==> src/rtl/mem_access_stage_pkg.sv <==
`default_nettype none
// ============================================================================
//  Module      : mem_access_stage_pkg
//  Description : Shared types and constants for the memory-access stage:
//                FSM state encoding, access-size codes, exception-vector
//                width and the byte-mask to size decode helper.
//  Ports       : none (package)
//  Revision    : 1.0 - initial release
// ============================================================================

`ifndef NUM_EX
`define NUM_EX 16
`endif

package mem_access_stage_pkg;

    localparam int NUM_EX = `NUM_EX;

    // Exception vector of the instruction in MEM (EXBITS = NUM_EX-1:0)
    typedef logic [NUM_EX-1:0] exbits_t;

    typedef enum logic [1:0] {
        ST_IDLE  = 2'd0,
        ST_WAIT  = 2'd1,
        ST_DONE  = 2'd2,
        ST_DRAIN = 2'd3
    } state_e;

    localparam logic [1:0] SZ_B = 2'd0;
    localparam logic [1:0] SZ_H = 2'd1;
    localparam logic [1:0] SZ_W = 2'd2;

    // Only the legal masks are decoded; any single-lane mask is a byte.
    function automatic logic [1:0] mask_size(input logic [3:0] mask);
        case (mask)
            4'b1111:          mask_size = SZ_W;
            4'b0011, 4'b1100: mask_size = SZ_H;
            default:          mask_size = SZ_B;
        endcase
    endfunction

endpackage

`default_nettype wire

==> src/rtl/mem_access_stage_if.sv <==
`default_nettype none
// ============================================================================
//  Module      : mem_access_stage_if
//  Description : Bundle of the EX/MEM access fields, the data-side bus
//                request/response handshake and the stage results.
//  Ports       : slave  - the memory-access stage (consumes EX/MEM fields and
//                         bus responses, drives request and results)
//                master - the environment (pipeline + data bus)
//  Revision    : 1.0 - initial release
// ============================================================================
interface mem_access_stage_if;
    import mem_access_stage_pkg::*;

    // pipeline side
    logic        refresh;
    logic        stall_in;
    exbits_t     mem_ex;
    logic [31:0] mem_res;
    logic        mem_data_en;
    logic [3:0]  mem_data_ren;
    logic [3:0]  mem_data_wen;
    logic [31:0] mem_wdata;
    logic        mem_loadX;

    // data bus
    logic        data_req;
    logic        data_wr;
    logic [1:0]  data_size;
    logic [31:0] data_addr;
    logic [3:0]  data_wstrb;
    logic [31:0] data_wdata;
    logic        data_addr_ok;
    logic        data_ok;
    logic [31:0] data_rdata;

    // results
    logic        mem_stall;
    logic [31:0] mem_ldata;
    logic        mem_done;

    modport slave (
        input  refresh, stall_in, mem_ex, mem_res, mem_data_en, mem_data_ren,
               mem_data_wen, mem_wdata, mem_loadX,
               data_addr_ok, data_ok, data_rdata,
        output data_req, data_wr, data_size, data_addr, data_wstrb, data_wdata,
               mem_stall, mem_ldata, mem_done
    );

    modport master (
        output refresh, stall_in, mem_ex, mem_res, mem_data_en, mem_data_ren,
               mem_data_wen, mem_wdata, mem_loadX,
               data_addr_ok, data_ok, data_rdata,
        input  data_req, data_wr, data_size, data_addr, data_wstrb, data_wdata,
               mem_stall, mem_ldata, mem_done
    );

endinterface

`default_nettype wire

==> src/rtl/mem_access_stage_load_align.sv <==
`default_nettype none
// ============================================================================
//  Module      : mem_access_stage_load_align
//  Description : Combinational load aligner. Picks the byte/half lane given
//                by the address offset and sign- or zero-extends it to 32
//                bits; words pass through unchanged.
//  Ports       : rdata_i [31:0] raw response word
//                ren_i   [3:0]  byte-lane read mask (selects access size)
//                off_i   [1:0]  address offset within the word
//                loadx_i        1 = sign-extend, 0 = zero-extend
//                data_o  [31:0] aligned, extended load result
//  Revision    : 1.0 - initial release
// ============================================================================
module mem_access_stage_load_align
    import mem_access_stage_pkg::*;
(
    input  wire logic [31:0] rdata_i,
    input  wire logic [3:0]  ren_i,
    input  wire logic [1:0]  off_i,
    input  wire logic        loadx_i,
    output logic      [31:0] data_o
);

    logic [7:0]  w_byte;
    logic [15:0] w_half;

    // Lane position comes from the address, not from the mask bits.
    assign w_byte = rdata_i[{off_i, 3'b000} +: 8];
    assign w_half = rdata_i[{off_i[1], 4'b0000} +: 16];

    always_comb begin
        data_o = rdata_i;
        case (mask_size(ren_i))
            SZ_B:    data_o = {{24{loadx_i & w_byte[7]}}, w_byte};
            SZ_H:    data_o = {{16{loadx_i & w_half[15]}}, w_half};
            default: data_o = rdata_i;
        endcase
    end

endmodule

`default_nettype wire

==> src/rtl/mem_access_stage.sv <==
`default_nettype none
// ============================================================================
//  Module      : mem_access_stage
//  Description : Memory-access pipeline stage. Issues the data-side request
//                for the instruction in MEM, stalls the pipeline while the
//                access is outstanding and presents the aligned load result
//                once the response has returned.
//  Ports       : clk_i    clock, rising edge
//                resetn_i synchronous active-low reset
//                bus      mem_access_stage_if.slave - EX/MEM fields, data bus
//                         handshake, mem_stall / mem_ldata / mem_done
//  Revision    : 1.0 - initial release
// ============================================================================
module mem_access_stage
    import mem_access_stage_pkg::*;
(
    input  wire logic         clk_i,
    input  wire logic         resetn_i,
    mem_access_stage_if.slave bus
);

    state_e      state_q, state_d;
    logic [31:0] rdata_q, rdata_d;
    logic        w_go;
    logic        w_idle;

    assign w_go   = bus.mem_data_en & (bus.mem_ex == '0) & ~bus.refresh;
    assign w_idle = (state_q == ST_IDLE);

    // ------------------------------------------------------------------
    // Next state
    // ------------------------------------------------------------------
    always_comb begin
        state_d = state_q;
        rdata_d = rdata_q;
        case (state_q)
            ST_IDLE: begin
                if (w_go && bus.data_addr_ok) state_d = ST_WAIT;
            end
            ST_WAIT: begin
                if (bus.data_ok) begin
                    if (bus.refresh) begin
                        // flushed instruction: response is dropped
                        state_d = ST_IDLE;
                    end else begin
                        rdata_d = bus.data_rdata;
                        state_d = ST_DONE;
                    end
                end else if (bus.refresh) begin
                    // accepted request cannot be withdrawn; absorb its response
                    state_d = ST_DRAIN;
                end
            end
            ST_DONE: begin
                if (!bus.stall_in || bus.refresh) state_d = ST_IDLE;
            end
            ST_DRAIN: begin
                if (bus.data_ok) state_d = ST_IDLE;
            end
            default: state_d = ST_IDLE;
        endcase
    end

    always_ff @(posedge clk_i) begin
        if (!resetn_i) begin
            state_q <= ST_IDLE;
            rdata_q <= '0;
        end else begin
            state_q <= state_d;
            rdata_q <= rdata_d;
        end
    end

    // ------------------------------------------------------------------
    // Request decode: fields follow EX/MEM, which is frozen by mem_stall
    // while the request is pending.
    // ------------------------------------------------------------------
    assign bus.data_req   = w_idle & w_go;
    assign bus.data_wr    = |bus.mem_data_wen;
    assign bus.data_size  = mask_size(bus.data_wr ? bus.mem_data_wen : bus.mem_data_ren);
    assign bus.data_addr  = bus.mem_res;
    assign bus.data_wstrb = bus.mem_data_wen;
    assign bus.data_wdata = bus.mem_wdata;

    assign bus.mem_stall  = w_idle ? w_go : (state_q != ST_DONE);
    assign bus.mem_done   = (state_q == ST_DONE);

    mem_access_stage_load_align u_load_align (
        .rdata_i (rdata_q),
        .ren_i   (bus.mem_data_ren),
        .off_i   (bus.mem_res[1:0]),
        .loadx_i (bus.mem_loadX),
        .data_o  (bus.mem_ldata)
    );

endmodule

`default_nettype wire

==> src/flat_wrapper.sv <==
// flat-port wrapper written by rule: the top's interface ports become plain ports
module mem_access_stage_flat import mem_access_stage_pkg::*;
  (clk_i, resetn_i, bus_refresh, bus_stall_in, bus_mem_ex, bus_mem_res, bus_mem_data_en, bus_mem_data_ren, bus_mem_data_wen, bus_mem_wdata, bus_mem_loadX, bus_data_addr_ok, bus_data_ok, bus_data_rdata, bus_data_req, bus_data_wr, bus_data_size, bus_data_addr, bus_data_wstrb, bus_data_wdata, bus_mem_stall, bus_mem_ldata, bus_mem_done);
  mem_access_stage_if bus_i ();
  input  wire logic clk_i;
  input  wire logic resetn_i;
  input wire logic [$bits(bus_i.refresh)-1:0] bus_refresh;
  input wire logic [$bits(bus_i.stall_in)-1:0] bus_stall_in;
  input wire logic [$bits(bus_i.mem_ex)-1:0] bus_mem_ex;
  input wire logic [$bits(bus_i.mem_res)-1:0] bus_mem_res;
  input wire logic [$bits(bus_i.mem_data_en)-1:0] bus_mem_data_en;
  input wire logic [$bits(bus_i.mem_data_ren)-1:0] bus_mem_data_ren;
  input wire logic [$bits(bus_i.mem_data_wen)-1:0] bus_mem_data_wen;
  input wire logic [$bits(bus_i.mem_wdata)-1:0] bus_mem_wdata;
  input wire logic [$bits(bus_i.mem_loadX)-1:0] bus_mem_loadX;
  input wire logic [$bits(bus_i.data_addr_ok)-1:0] bus_data_addr_ok;
  input wire logic [$bits(bus_i.data_ok)-1:0] bus_data_ok;
  input wire logic [$bits(bus_i.data_rdata)-1:0] bus_data_rdata;
  output wire logic [$bits(bus_i.data_req)-1:0] bus_data_req;
  output wire logic [$bits(bus_i.data_wr)-1:0] bus_data_wr;
  output wire logic [$bits(bus_i.data_size)-1:0] bus_data_size;
  output wire logic [$bits(bus_i.data_addr)-1:0] bus_data_addr;
  output wire logic [$bits(bus_i.data_wstrb)-1:0] bus_data_wstrb;
  output wire logic [$bits(bus_i.data_wdata)-1:0] bus_data_wdata;
  output wire logic [$bits(bus_i.mem_stall)-1:0] bus_mem_stall;
  output wire logic [$bits(bus_i.mem_ldata)-1:0] bus_mem_ldata;
  output wire logic [$bits(bus_i.mem_done)-1:0] bus_mem_done;
  assign bus_i.refresh = bus_refresh;
  assign bus_i.stall_in = bus_stall_in;
  assign bus_i.mem_ex = bus_mem_ex;
  assign bus_i.mem_res = bus_mem_res;
  assign bus_i.mem_data_en = bus_mem_data_en;
  assign bus_i.mem_data_ren = bus_mem_data_ren;
  assign bus_i.mem_data_wen = bus_mem_data_wen;
  assign bus_i.mem_wdata = bus_mem_wdata;
  assign bus_i.mem_loadX = bus_mem_loadX;
  assign bus_i.data_addr_ok = bus_data_addr_ok;
  assign bus_i.data_ok = bus_data_ok;
  assign bus_i.data_rdata = bus_data_rdata;
  assign bus_data_req = bus_i.data_req;
  assign bus_data_wr = bus_i.data_wr;
  assign bus_data_size = bus_i.data_size;
  assign bus_data_addr = bus_i.data_addr;
  assign bus_data_wstrb = bus_i.data_wstrb;
  assign bus_data_wdata = bus_i.data_wdata;
  assign bus_mem_stall = bus_i.mem_stall;
  assign bus_mem_ldata = bus_i.mem_ldata;
  assign bus_mem_done = bus_i.mem_done;
  mem_access_stage u_core (.clk_i(clk_i), .resetn_i(resetn_i), .bus(bus_i));
endmodule
==> config.mk <==
export PLATFORM = ihp-sg13g2
export DESIGN_NAME = mem_access_stage_flat
export DESIGN_NICKNAME = d
export VERILOG_FILES = /design/src/rtl/mem_access_stage_pkg.sv /design/src/rtl/mem_access_stage_if.sv /design/src/rtl/mem_access_stage_load_align.sv /design/src/rtl/mem_access_stage.sv /design/src/flat_wrapper.sv
export SDC_FILE = /design/constraint.sdc
export NUM_CORES = 1
export LEC_CHECK = 0
export BUFFER_PORTS_ARGS = -buffer_cell sg13g2_buf_2
export CAP_MARGIN = 10
export CORE_MARGIN = 35
export CORE_UTILIZATION = 35
export DETAILED_ROUTE_END_ITERATION = 12
export GPL_ROUTABILITY_DRIVEN = 0
export PLACE_DENSITY = 0.7
export SETUP_SLACK_MARGIN = 0.5
export SLEW_MARGIN = 20
export SYNTH_ARGS = -nofsm -noshare
export SYNTH_HDL_FRONTEND = slang
export SYNTH_SLANG_ARGS = --single-unit
==> constraint.sdc <==
create_clock -name clk_i -period 1.5 [get_ports clk_i]
set_clock_uncertainty 0.2 [all_clocks]
set_input_delay 0.075 -clock clk_i [delete_from_list [all_inputs] [get_ports clk_i]]
set_output_delay 0.075 -clock clk_i [all_outputs]
set_load 0.02 [all_outputs]
==> out/metrics.csv, run 1 <==
metric,value,unit
CTS Buf Count,9,
clock latency on the worst-skew pair,0.23,ns
1st-iter DRT viols,193,
DRC Markers,0,
"FF+latch count, synth",34,
total track usage,7.73,%
Tcrit/Tclk final,101,%
arrival time worst endpoint,1.25,ns
FMAX,0.657,GHz
Final Max Slew Viols,0,
Tap Count,0,
Die H,184,um
Filler cells,533,
CTS H-Tree Depth,3,
critical path class,reg -> out,
initial antenna violation count,0,
vias in the first global route,3015,
Setup crit end,bus_mem_ldata[27],
Sink Count,34,
Fin. Hold Viols,0,
crit start category,register,
RR Startpoint,u_core.state_q[0]$_SDFFE_PN0P_,
Power Density,258,nW/um^2
Setup crit end kind,primary output,
share of cells above drive strength 1,32.7,%
max-fanout violation count,0,
initial core utilization,36.4,%
RSZ-0062 raised after global routing,true,
sequential-to-total area share from yosys stat,36.7,%
R2R Setup Slk,0.33,ns
Rows,29,
Diodes inserted,0,
Antenna Nets Post-Route,0,
Clock Pin Slew Worst Setup and Hold Paths,0.04,ns
worst slew pin tran,0.197,ns
Clk network pwr share,20.8,%
Avg Vias per Cell,5.20,
Setup WS post-layout,-0.0216,ns
Synth warnings,1,
peak supply drop,2980,uV
Reg-to-Reg End,u_core.rdata_q[26]$_SDFFE_PN0P_,
cells after synthesis,326,
Area growth syn-to-layout,89.2,%
relative max-transition margin,92.1,%
CTS tree,done,
setup violators final,12,
clock root cell,buf_4,
Critical Path RT,1.22,ns
Cells after DPL,405,
Mapped Area,4540,um^2
Clock Path Buffers,2,
core region area,12500,um^2
switching power of the nets,0.453,mW
drt wl/cell,37.9,um
HPWL after DPL,11800,um
internal power,1.76,mW
die width,184,um
fin crit period,1.52,ns
Routed WL,20900,um
maximum capacitance violations,0,
PortBufs,109,
Worst Setup SP,u_core.rdata_q[31]$_SDFFE_PN0P_,
Logic pwr share,23.8,%
Sw Share,20.5,%
post-synth cell types,24,
largest net degree at the start of global routing,9,
Final #Nets,675,
post-route insts no fill,551,
vias post-DR,2865,
global-route wire length before repair,27100,um
failing checks,negative setup slack,
hold crit path type,in -> reg,
I/O Pins,234,
CP max FO,8,
status,finished with violations,
DP Worst Slack,0.104,ns
P_leak,359,nW
syn_area_per_cell,13.9,um^2
total die area,33800,um^2
power share of the sequential group,55.4,%
DRT Pass-1 Iters,4,
Congestion Overflow GR,0,
FF-to-FF path depth,6,
cell families after synthesis:
logic type / count (synthesis) / synth area share [%]
buffers and inverters: 92 / 15.1
DFF: 34 / 36.7
AOI/OAI and AO/OA: 45 / 11.1
muxes: 36 / 14.4
other: 1 / 0.160
and+or+nand+nor: 117 / 22.2
xor gates and xnor gates: 1 / 0.320
cells in the mapped netlist (all sizes together):
| library cell | n | share of area (%) |
|---|---|---|
| a21o | 16 | 4.5 |
| a21oi | 7 | 1.5 |
| a221oi | 2 | 0.64 |
| a22oi | 11 | 2.6 |
| and2 | 36 | 7.2 |
| buf | 86 | 14 |
| dfrbpq | 34 | 37 |
| inv | 6 | 0.72 |
| mux2 | 36 | 14 |
| nand2 | 25 | 4.0 |
| nand2b | 1 | 0.20 |
| nand3 | 4 | 0.80 |
| nand3b | 7 | 2.0 |
| nand4 | 2 | 0.48 |
| nor2 | 24 | 3.8 |
| nor2b | 4 | 0.80 |
| nor4 | 4 | 0.96 |
| o21ai | 9 | 1.8 |
| or2 | 10 | 2.0 |
| tiehi | 1 | 0.16 |
| xnor2 | 1 | 0.32 |
worst max-delay path, cell delays in order, from the launching register on:
cell	delay [ns]
dfrbpq_2	0.20
mux2_1	0.10
mux2_1	0.10
nand3_1	0.13
a21oi_2	0.16
buf_8	0.12
a21o_1	0.10
buf_8	0.09
flip-flops by register name (all words and copies together) (netlist names):
register,count
u_core.rdata_q,32
u_core.state_q,2
cells in the final DEF, fill, tap and decap left out, types with 8 or more instances in the layout:
cell,count
dfrbpq_1,27
a21o_1,16
or2_1,9
nor2_1,16
o21ai_1,9
and2_1,34
nor2_2,8
buf_2,73
tiehi,34
dlygate4sd3_1,100
nand2_2,15
buf_16,13
buf_1,32
nand2_1,10
inv_1,12
mux2_1,36
buf_8,43
a22oi_1,11
buf_4,11
worst min-delay path by stage:
stage | from | end | slack [ns] | depth (start not counted)
4_1_cts | bus_mem_data_en | u_core.state_q[0]$_SDFFE_PN0P_ | -0.02 | 6
2_1_floorplan | bus_data_addr_ok | u_core.state_q[0]$_SDFFE_PN0P_ | -0.01 | 2
6_report | bus_mem_data_en | u_core.state_q[0]$_SDFFE_PN0P_ | 0.02 | 6
3_5_place_dp | bus_mem_res[24] | bus_data_addr[24] | -0.05 | 0
5_1_grt | bus_mem_data_en | u_core.state_q[0]$_SDFFE_PN0P_ | 0.03 | 6
3_3_place_gp | bus_mem_res[24] | bus_data_addr[24] | -0.05 | 0
per-layer routing:
layer	part of all wire (%)	vias up	global-route usage, %	wire, um
Metal1	-	1463	-	-
Metal2	55	1339	20.0	11500
Metal3	43	63	11.7	8980
Metal4	1.9	0	0	389
Metal5	0	-	0	0
through the flow:
| stage | power, mW | TNS, ns | util (%) | hold slack [ns] | area [um^2] |
|---|---|---|---|---|---|
| floorplan | 1.43 | 0 | - | -0.0107 | 4970 |
| global placement | 1.44 | 0 | 43.1 | -0.0499 | 5380 |
| detailed placement | 1.44 | 0 | 43.1 | -0.0499 | 5380 |
| CTS | 2.20 | -0.0630 | 67.4 | -0.0189 | 8410 |
| global route | 2.29 | -2.14 | 68.8 | 0.0282 | 8590 |
| finish | 2.21 | -0.0762 | 68.8 | 0.0184 | 8590 |
what timing repair did:
item	in CTS	in global routing
pin swaps	22	18
endpoints found under the hold margin	96	0
resized for setup	101	15
setup endpoints to repair	68	71
hold buffers	100	0
setup buffers	26	5
cell type report:
cell class                      count  area [um^2]  share of cell area, %
Sequential cell                    34         1680                   19.5
Inverter                            6         32.7                  0.380
Timing Repair Buffer              263         4160                   48.5
Clock buffer                        9          131                   1.52
Clock inverter                      6         32.7                  0.380
Tie cell                           34          247                   2.87
Multi-Input combinational cell    199         2300                   26.8
power by group through the flow:
stage	Combinational, mW	Clock, mW	Sequential [mW]
2_1_floorplan	0.193	0	1.24
3_3_place_gp	0.200	0	1.24
3_5_place_dp	0.204	0	1.24
4_1_cts	0.503	0.473	1.22
5_1_grt	0.555	0.510	1.22
6_report	0.527	0.460	1.22
Note: power is estimated with default switching activity, not from simulation.
==> run 2, diff against run 1 <==
- CAP_MARGIN: 10 -> default
- CORE_UTILIZATION: 35 -> 25
- PLACE_DENSITY: 0.7 -> 0.52
- RECOVER_POWER: default -> 50
==> out/metrics.csv, run 2 (synthesized netlist as in run 1, its figures left out) <==
metric,value,unit,change
global-route wire length before repair,29000,um,"was 27,100 um"
Final Max Slew Viols,0,,unchanged
Clock Pin Slew Worst Setup and Hold Paths,0.05,ns,was 0.04 ns
total track usage,6.66,%,was 7.73%
Tap Count,0,,unchanged
most frequent CP cell,mux2_1,,
Setup WS post-layout,-0.0168,ns,was -0.0216 ns
Final #Nets,690,,was 675
fin crit period,1.52,ns,about the same
Diodes inserted,0,,unchanged
total die area,41900,um^2,"was 33,800 um^2"
initial core utilization,26.3,%,was 36.4%
DRC Markers,0,,unchanged
crit-path max cell delay,0.20,ns,about the same
slowest CP cell,dfrbpq_2,,unchanged
DRT Pass-1 Iters,4,,unchanged
Congestion Overflow GR,0,,unchanged
P_leak,632,nW,was 359 nW
max reg flops,32,,unchanged
Area growth syn-to-layout,93.6,%,was 89.2%
FF-to-FF path depth,11,,was 6
arrival time worst endpoint,1.24,ns,was 1.25 ns
CTS H-Tree Depth,3,,unchanged
top flop regs,"u_core.rdata_q x32, u_core.state_q x2",,unchanged
Tcrit/Tclk final,101,%,about the same
CP max FO,3,,was 8
Antenna Nets Post-Route,0,,unchanged
hold crit path type,in -> reg,,unchanged
peak supply drop,4700,uV,was 2980 uV
die width,205,um,was 184 um
Die H,205,um,was 184 um
Setup crit end,bus_mem_ldata[30],,was bus_mem_ldata[27]
CP cell instances,mux2_1 -> mux2_1 -> nand3_1 -> a21oi_2 -> buf_1 -> a21o_1 -> buf_8,,was mux2_1 -> mux2_1 -> nand3_1 -> a21oi_2 -> buf_8 -> a21o_1 -> buf_8
FMAX,0.659,GHz,was 0.657 GHz
clock root cell,buf_4,,unchanged
CTS tree,done,,unchanged
HPWL after DPL,12600,um,"was 11,800 um"
RR Startpoint,u_core.state_q[1]$_SDFFE_PN0P_,,was u_core.state_q[0]$_SDFFE_PN0P_
Rows,34,,was 29
most frequent cells in the layout,"dlygate4sd3_1, buf_2, buf_1",,"was dlygate4sd3_1, buf_2, buf_8"
Worst Setup SP,u_core.rdata_q[31]$_SDFFE_PN0P_,,unchanged
status,finished with violations,,unchanged
Power Density,255,nW/um^2,was 258 nW/um^2
Clock Path Buffers,2,,unchanged
PortBufs,109,,unchanged
crit start category,register,,unchanged
RSZ-0062 raised after global routing,true,,unchanged
Setup crit end kind,primary output,,unchanged
maximum capacitance violations,0,,unchanged
relative max-transition margin,91.8,%,was 92.1%
final core utilization,50.9,%,was 68.8%
critical path class,reg -> out,,unchanged
Sink Count,34,,unchanged
worst slew pin tran,0.206,ns,was 0.197 ns
vias in the first global route,2994,,"was 3,015"
core region area,17300,um^2,"was 12,500 um^2"
Avg Vias per Cell,5.00,,was 5.20
clock latency on the worst-skew pair,0.23,ns,about the same
"commonest non-fill, non-tap cell in the layout",dlygate4sd3_1,,unchanged
I/O Pins,234,,unchanged
most flop-heavy register,u_core.rdata_q,,unchanged
Routed WL,22100,um,"was 20,900 um"
total power,2.24,mW,was 2.21 mW
max-fanout violation count,0,,unchanged
R2R Setup Slk,0.25,ns,was 0.33 ns
1st-iter DRT viols,152,,was 193
initial antenna violation count,0,,unchanged
Fin. Hold Viols,0,,unchanged
Reg-to-Reg End,u_core.state_q[1]$_SDFFE_PN0P_,,was u_core.rdata_q[26]$_SDFFE_PN0P_
drt wl/cell,38.9,um,was 37.9 um
share of cells above drive strength 1,31.9,%,was 32.7%
Critical Path RT,1.22,ns,about the same
largest net degree at the start of global routing,9,,unchanged
vias post-DR,2837,,"was 2,865"
CTS Buf Count,9,,unchanged
setup violators final,9,,was 12
failing checks,negative setup slack,,unchanged
run 2: per-stage QoR:
stage	setup slack (ns)	hold slack (ns)	instance area, um^2	std cells	TNS [ns]
2_1_floorplan	0.354	-0.0107	4970	359	0
3_3_place_gp	0.110	-0.0499	5410	406	0
3_5_place_dp	0.0870	-0.0499	5410	406	0
4_1_cts	-0.0429	-0.0689	8440	558	-0.319
5_1_grt	-0.108	0.0191	8790	567	-1.80
6_report	-0.0168	0.000889	8790	567	-0.0609
run 2: worst min-delay path by stage:
stage	from	end	slack [ns]	cells after the start
global placement	bus_mem_res[25]	bus_data_addr[25]	-0.05	0
global route	bus_mem_data_en	u_core.state_q[0]$_SDFFE_PN0P_	0.02	6
floorplan	bus_data_addr_ok	u_core.state_q[0]$_SDFFE_PN0P_	-0.01	2
detailed placement	bus_mem_res[25]	bus_data_addr[25]	-0.05	0
finish	bus_mem_data_en	u_core.state_q[0]$_SDFFE_PN0P_	0.0009	6
CTS	bus_mem_data_en	u_core.state_q[0]$_SDFFE_PN0P_	-0.07	5
run 2: final cells by class:
type                    instances  area, um^2
clock inverters                 6        32.7
fillers                       981        8490
inverters                       6        32.7
clock buffers                  10         138
flip-flops and latches         34        1680
multi-input cells             199        2320
repair buffers                278        4350
tie cells                      34         247
run 2: critical path, delay by kind of cell, from the launching register on:
kind                   cells  cell delay [ns]
buffers and inverters      2             0.20
AND/OR/NAND/NOR            1             0.13
multiplexers               2             0.20
flip-flops                 1             0.20
AO/OA/AOI/OAI              2             0.28
run 2: timing repair:
| item | 4_1_cts | 5_1_grt |
|---|---|---|
| setup buffers | 37 | 9 |
| hold buffers | 99 | 0 |
| pin swaps | 21 | 15 |
| gates resized for setup | 87 | 29 |
| endpoints found under the setup margin | 68 | 71 |
| endpoints found under the hold margin | 96 | 0 |
| cloned | 0 | 0 |
run 2: power by group:
part	internal [mW]	total [mW]	switching (mW)
combinational	0.311	0.538	0.226
clock	0.239	0.476	0.236
sequential	1.22	1.22	0.000000271
total	1.77	2.24	0.462
run 2: layer usage:
metal	vias to the layer above	routed length [um]	global-route usage, %
Metal1	1494	-	-
Metal2	1305	10800	15.1
Metal3	38	11000	11.8
Metal4	0	267	0.113
Metal5	-	0	0
==> run 3, diff against run 2 <==
- PLACE_DENSITY: 0.52 -> 0.51
- SYNTH_HIERARCHICAL: default -> 1
==> out/metrics.csv, run 3 <==
metric,value,unit,change
Final Max Slew Viols,0,,unchanged
RR Startpoint,u_core/state_q[1]$_SDFFE_PN0P_,,was u_core.state_q[1]$_SDFFE_PN0P_
vias post-DR,3249,,"was 2,837"
hold buffer count at CTS,96,,was 99
Tap Count,0,,unchanged
total die area,45300,um^2,"was 41,900 um^2"
syn_area_per_cell,14.1,um^2,was 13.9 um^2
Compound-Gate Fraction of Synth Area,9.09,%,was 11.1%
Final #Nets,721,,was 690
CP max FO,6,,was 3
synth cell count leaders,"buf_1, mux2_1, and2_1",,"was buf_1, and2_1, mux2_1"
sequential-to-total area share from yosys stat,32.6,%,was 36.7%
most flop-heavy register,u_core/rdata_q,,was u_core.rdata_q
critical path class,reg -> out,,unchanged
Power Density,285,nW/um^2,was 255 nW/um^2
DRC Markers,0,,unchanged
RSZ-0062 raised after global routing,true,,unchanged
Antenna Nets Post-Route,0,,unchanged
prevailing post-synth register cell,dfrbpq_1,,unchanged
most frequent cells in the layout,"buf_2, dlygate4sd3_1, buf_1",,"was dlygate4sd3_1, buf_2, buf_1"
global-route wire length before repair,30800,um,"was 29,000 um"
Routed WL,23600,um,"was 22,100 um"
post-synthesis simple-gate area fraction,25.4,%,was 22.2%
relative max-transition margin,86.7,%,was 91.8%
arrival time worst endpoint,1.08,ns,was 1.24 ns
max reg flops,32,,unchanged
status,finished with violations,,unchanged
largest cells by area after synthesis,"dfrbpq_1, mux2_1, buf_1",,unchanged
"FF+latch count, synth",34,,unchanged
die width,213,um,was 205 um
Setup crit end kind,primary output,,unchanged
Metal2 wire length,11000,um,"was 10,800 um"
setup violators final,0,,was 9
CTS H-Tree Depth,3,,unchanged
share of cells above drive strength 1,28.6,%,was 31.9%
Mapped Area,5110,um^2,was 4540 um^2
Reg-to-Reg End,u_core/state_q[1]$_SDFFE_PN0P_,,was u_core.state_q[1]$_SDFFE_PN0P_
Sink Count,34,,unchanged
FF-to-FF path depth,11,,unchanged
Yosys top cell by area,dfrbpq_1,,unchanged
failing checks,negative hold slack,,was negative setup slack
clock latency on the worst-skew pair,0.17,ns,was 0.23 ns
Critical Path RT,1.22,ns,about the same
Die H,213,um,was 205 um
Hold Slack,-0.00995,ns,was 0.000889 ns
setup TNS,0,ns,was -0.0609 ns
Rows,37,,was 34
hold crit path type,in -> reg,,unchanged
CTS Buf Count,9,,unchanged
drt wl/cell,39.5,um,was 38.9 um
"commonest non-fill, non-tap cell in the layout",buf_2,,was dlygate4sd3_1
WL Metal3,12200,um,"was 11,000 um"
Area growth syn-to-layout,66.6,%,was 93.6%
PortBufs,109,,unchanged
slowest CP cell,mux4_1,,was dfrbpq_2
Clock Path Buffers,2,,unchanged
DRT Pass-1 Iters,4,,unchanged
I/O Pins,234,,unchanged
peak supply drop,6740,uV,was 4700 uV
top flop regs,"u_core/rdata_q x32, u_core/state_q x2",,"was u_core.rdata_q x32, u_core.state_q x2"
wire length on Metal4,416,um,was 267 um
Congestion Overflow GR,0,,unchanged
1st-iter DRT viols,159,,was 152
mux cell area share after synthesis,15.3,%,was 14.4%
cells after synthesis,361,,was 326
Fin. Hold Viols,1,,was 0
worst slew pin tran,0.334,ns,was 0.206 ns
CP cell instances,mux4_1 -> nand3_1 -> buf_2 -> nand3_1 -> buf_2,,was mux2_1 -> mux2_1 -> nand3_1 -> a21oi_2 -> buf_1 -> a21o_1 -> buf_8
maximum capacitance violations,0,,unchanged
CTS tree,done,,unchanged
R2R Setup Slk,0.26,ns,was 0.25 ns
Final Cell Area,8510,um^2,was 8790 um^2
post-route insts no fill,597,,was 567
Tcrit/Tclk final,90.6,%,was 101%
vias in the first global route,3225,,"was 2,994"
xor/xnor share of the synthesized area,0.284,%,was 0.320%
HPWL after DPL,13800,um,"was 12,600 um"
initial antenna violation count,0,,unchanged
top-count cell post-synth,buf_1,,unchanged
max-fanout violation count,0,,unchanged
fin crit period,1.36,ns,was 1.52 ns
largest net degree at the start of global routing,9,,unchanged
Diodes inserted,0,,unchanged
Worst Setup SP,u_core/rdata_q[31]$_SDFFE_PN0P_,,was u_core.rdata_q[31]$_SDFFE_PN0P_
highest layer used for signal routing,Metal4,,unchanged
Worst Hold Launch,bus_data_ok,,was bus_mem_data_en
share of the synthesized area in the top cell type,32.6,%,was 36.7%
crit start category,register,,unchanged
Avg Vias per Cell,5.44,,was 5.00
post-synth cell types,30,,was 24
placed cell area,5770,um^2,was 5410 um^2
crit-path max cell delay,0.22,ns,was 0.20 ns
Clock Pin Slew Worst Setup and Hold Paths,0.03,ns,was 0.05 ns
Synth warnings,5,,was 1
kind of cell adding the most delay to the critical path,buffers and inverters,,was compound AO/OA/AOI/OAI gates
clock root cell,buf_8,,was buf_4
total power,2.43,mW,was 2.24 mW
P_leak,801,nW,was 632 nW
Cells after DPL,445,,was 406
Crit path depth,5,,was 7
initial core utilization,25.6,%,was 26.3%
total track usage,6.52,%,was 6.66%
core region area,19900,um^2,"was 17,300 um^2"
largest family of logic cells by synthesized area,simple AND/OR/NAND/NOR gates,,unchanged
Setup crit end,bus_mem_ldata[9],,was bus_mem_ldata[30]
FMAX,0.736,GHz,was 0.659 GHz
buffers plus inverters on the worst setup path,2,,unchanged
-- run 3: cell types whose count changed in the layout (fill, tap and decap cells not counted), moves of 9 or more --
cell,delta
nand2_2,-16
buf_2,+37
nor2_1,-9
nand3_1,+31
buf_8,-18
nand2_1,+19
a21o_1,-13
-- run 3: area by class of cell --
class	count	area, um^2
Clock inverter	6	32.7
Timing Repair Buffer	281	3710
Fill cell	1198	11400
Multi-Input combinational cell	230	2600
Clock buffer	9	212
Tie cell	34	247
Inverter	3	16.3
Sequential cell	34	1690
-- run 3: worst min-delay path by stage --
stage	end	slack, ns	depth (start not counted)
5_1_grt	u_core/state_q[0]$_SDFFE_PN0P_	-0.01	4
3_5_place_dp	bus_data_addr[11]	-0.05	0
3_3_place_gp	bus_data_addr[11]	-0.05	0
6_report	u_core/state_q[0]$_SDFFE_PN0P_	-0.01	4
2_1_floorplan	bus_data_addr[0]	0.04	1
4_1_cts	u_core/state_q[0]$_SDFFE_PN0P_	-0.03	4
-- run 3: worst register-to-register path: stages, from the launching register on --
cell and delay (ns):
dfrbpq_2 0.19, nor2_2 0.07, buf_1 0.08, buf_1 0.07
buf_1 0.07, buf_1 0.06, buf_1 0.06, buf_1 0.06
buf_1 0.06, mux2_1 0.09, a22oi_1 0.06, nor2b_1 0.05
-- run 3: cells by family after synthesis --
group,count (synthesis)
compound gates,43
xor+xnor,1
buf+inv,96
flops,34
mux,42
other cells,1
simple gates,144
-- run 3: what timing repair did --
action                     in CTS  in global routing
pin swaps                      27                 21
hold endpoints to repair       96                  1
setup endpoints to repair      68                 70
resized for setup              71                 13
setup buffers                  32                  9
-- run 3: through the flow --
step,setup WS (ns),hold slack [ns],utilization [%]
2_1_floorplan,0.451,0.0414,-
3_3_place_gp,0.121,-0.0499,28.9
3_5_place_dp,0.105,-0.0499,28.9
4_1_cts,0.152,-0.0314,41.9
5_1_grt,0.0382,-0.0115,42.7
6_report,0.141,-0.00995,42.7
-- run 3: where the power goes --
part           internal [mW]  switching, mW  total [mW]
Sequential              1.23    0.000000282        1.23
Combinational          0.259          0.204       0.463
Clock                  0.452          0.281       0.733
-- run 3: layer usage --
metal / track usage (%) / vias to the layer above
Metal1: - / 1631
Metal2: 14.3 / 1549
Metal3: 11.7 / 69
Metal4: 0.277 / 0
Metal5: 0 / -
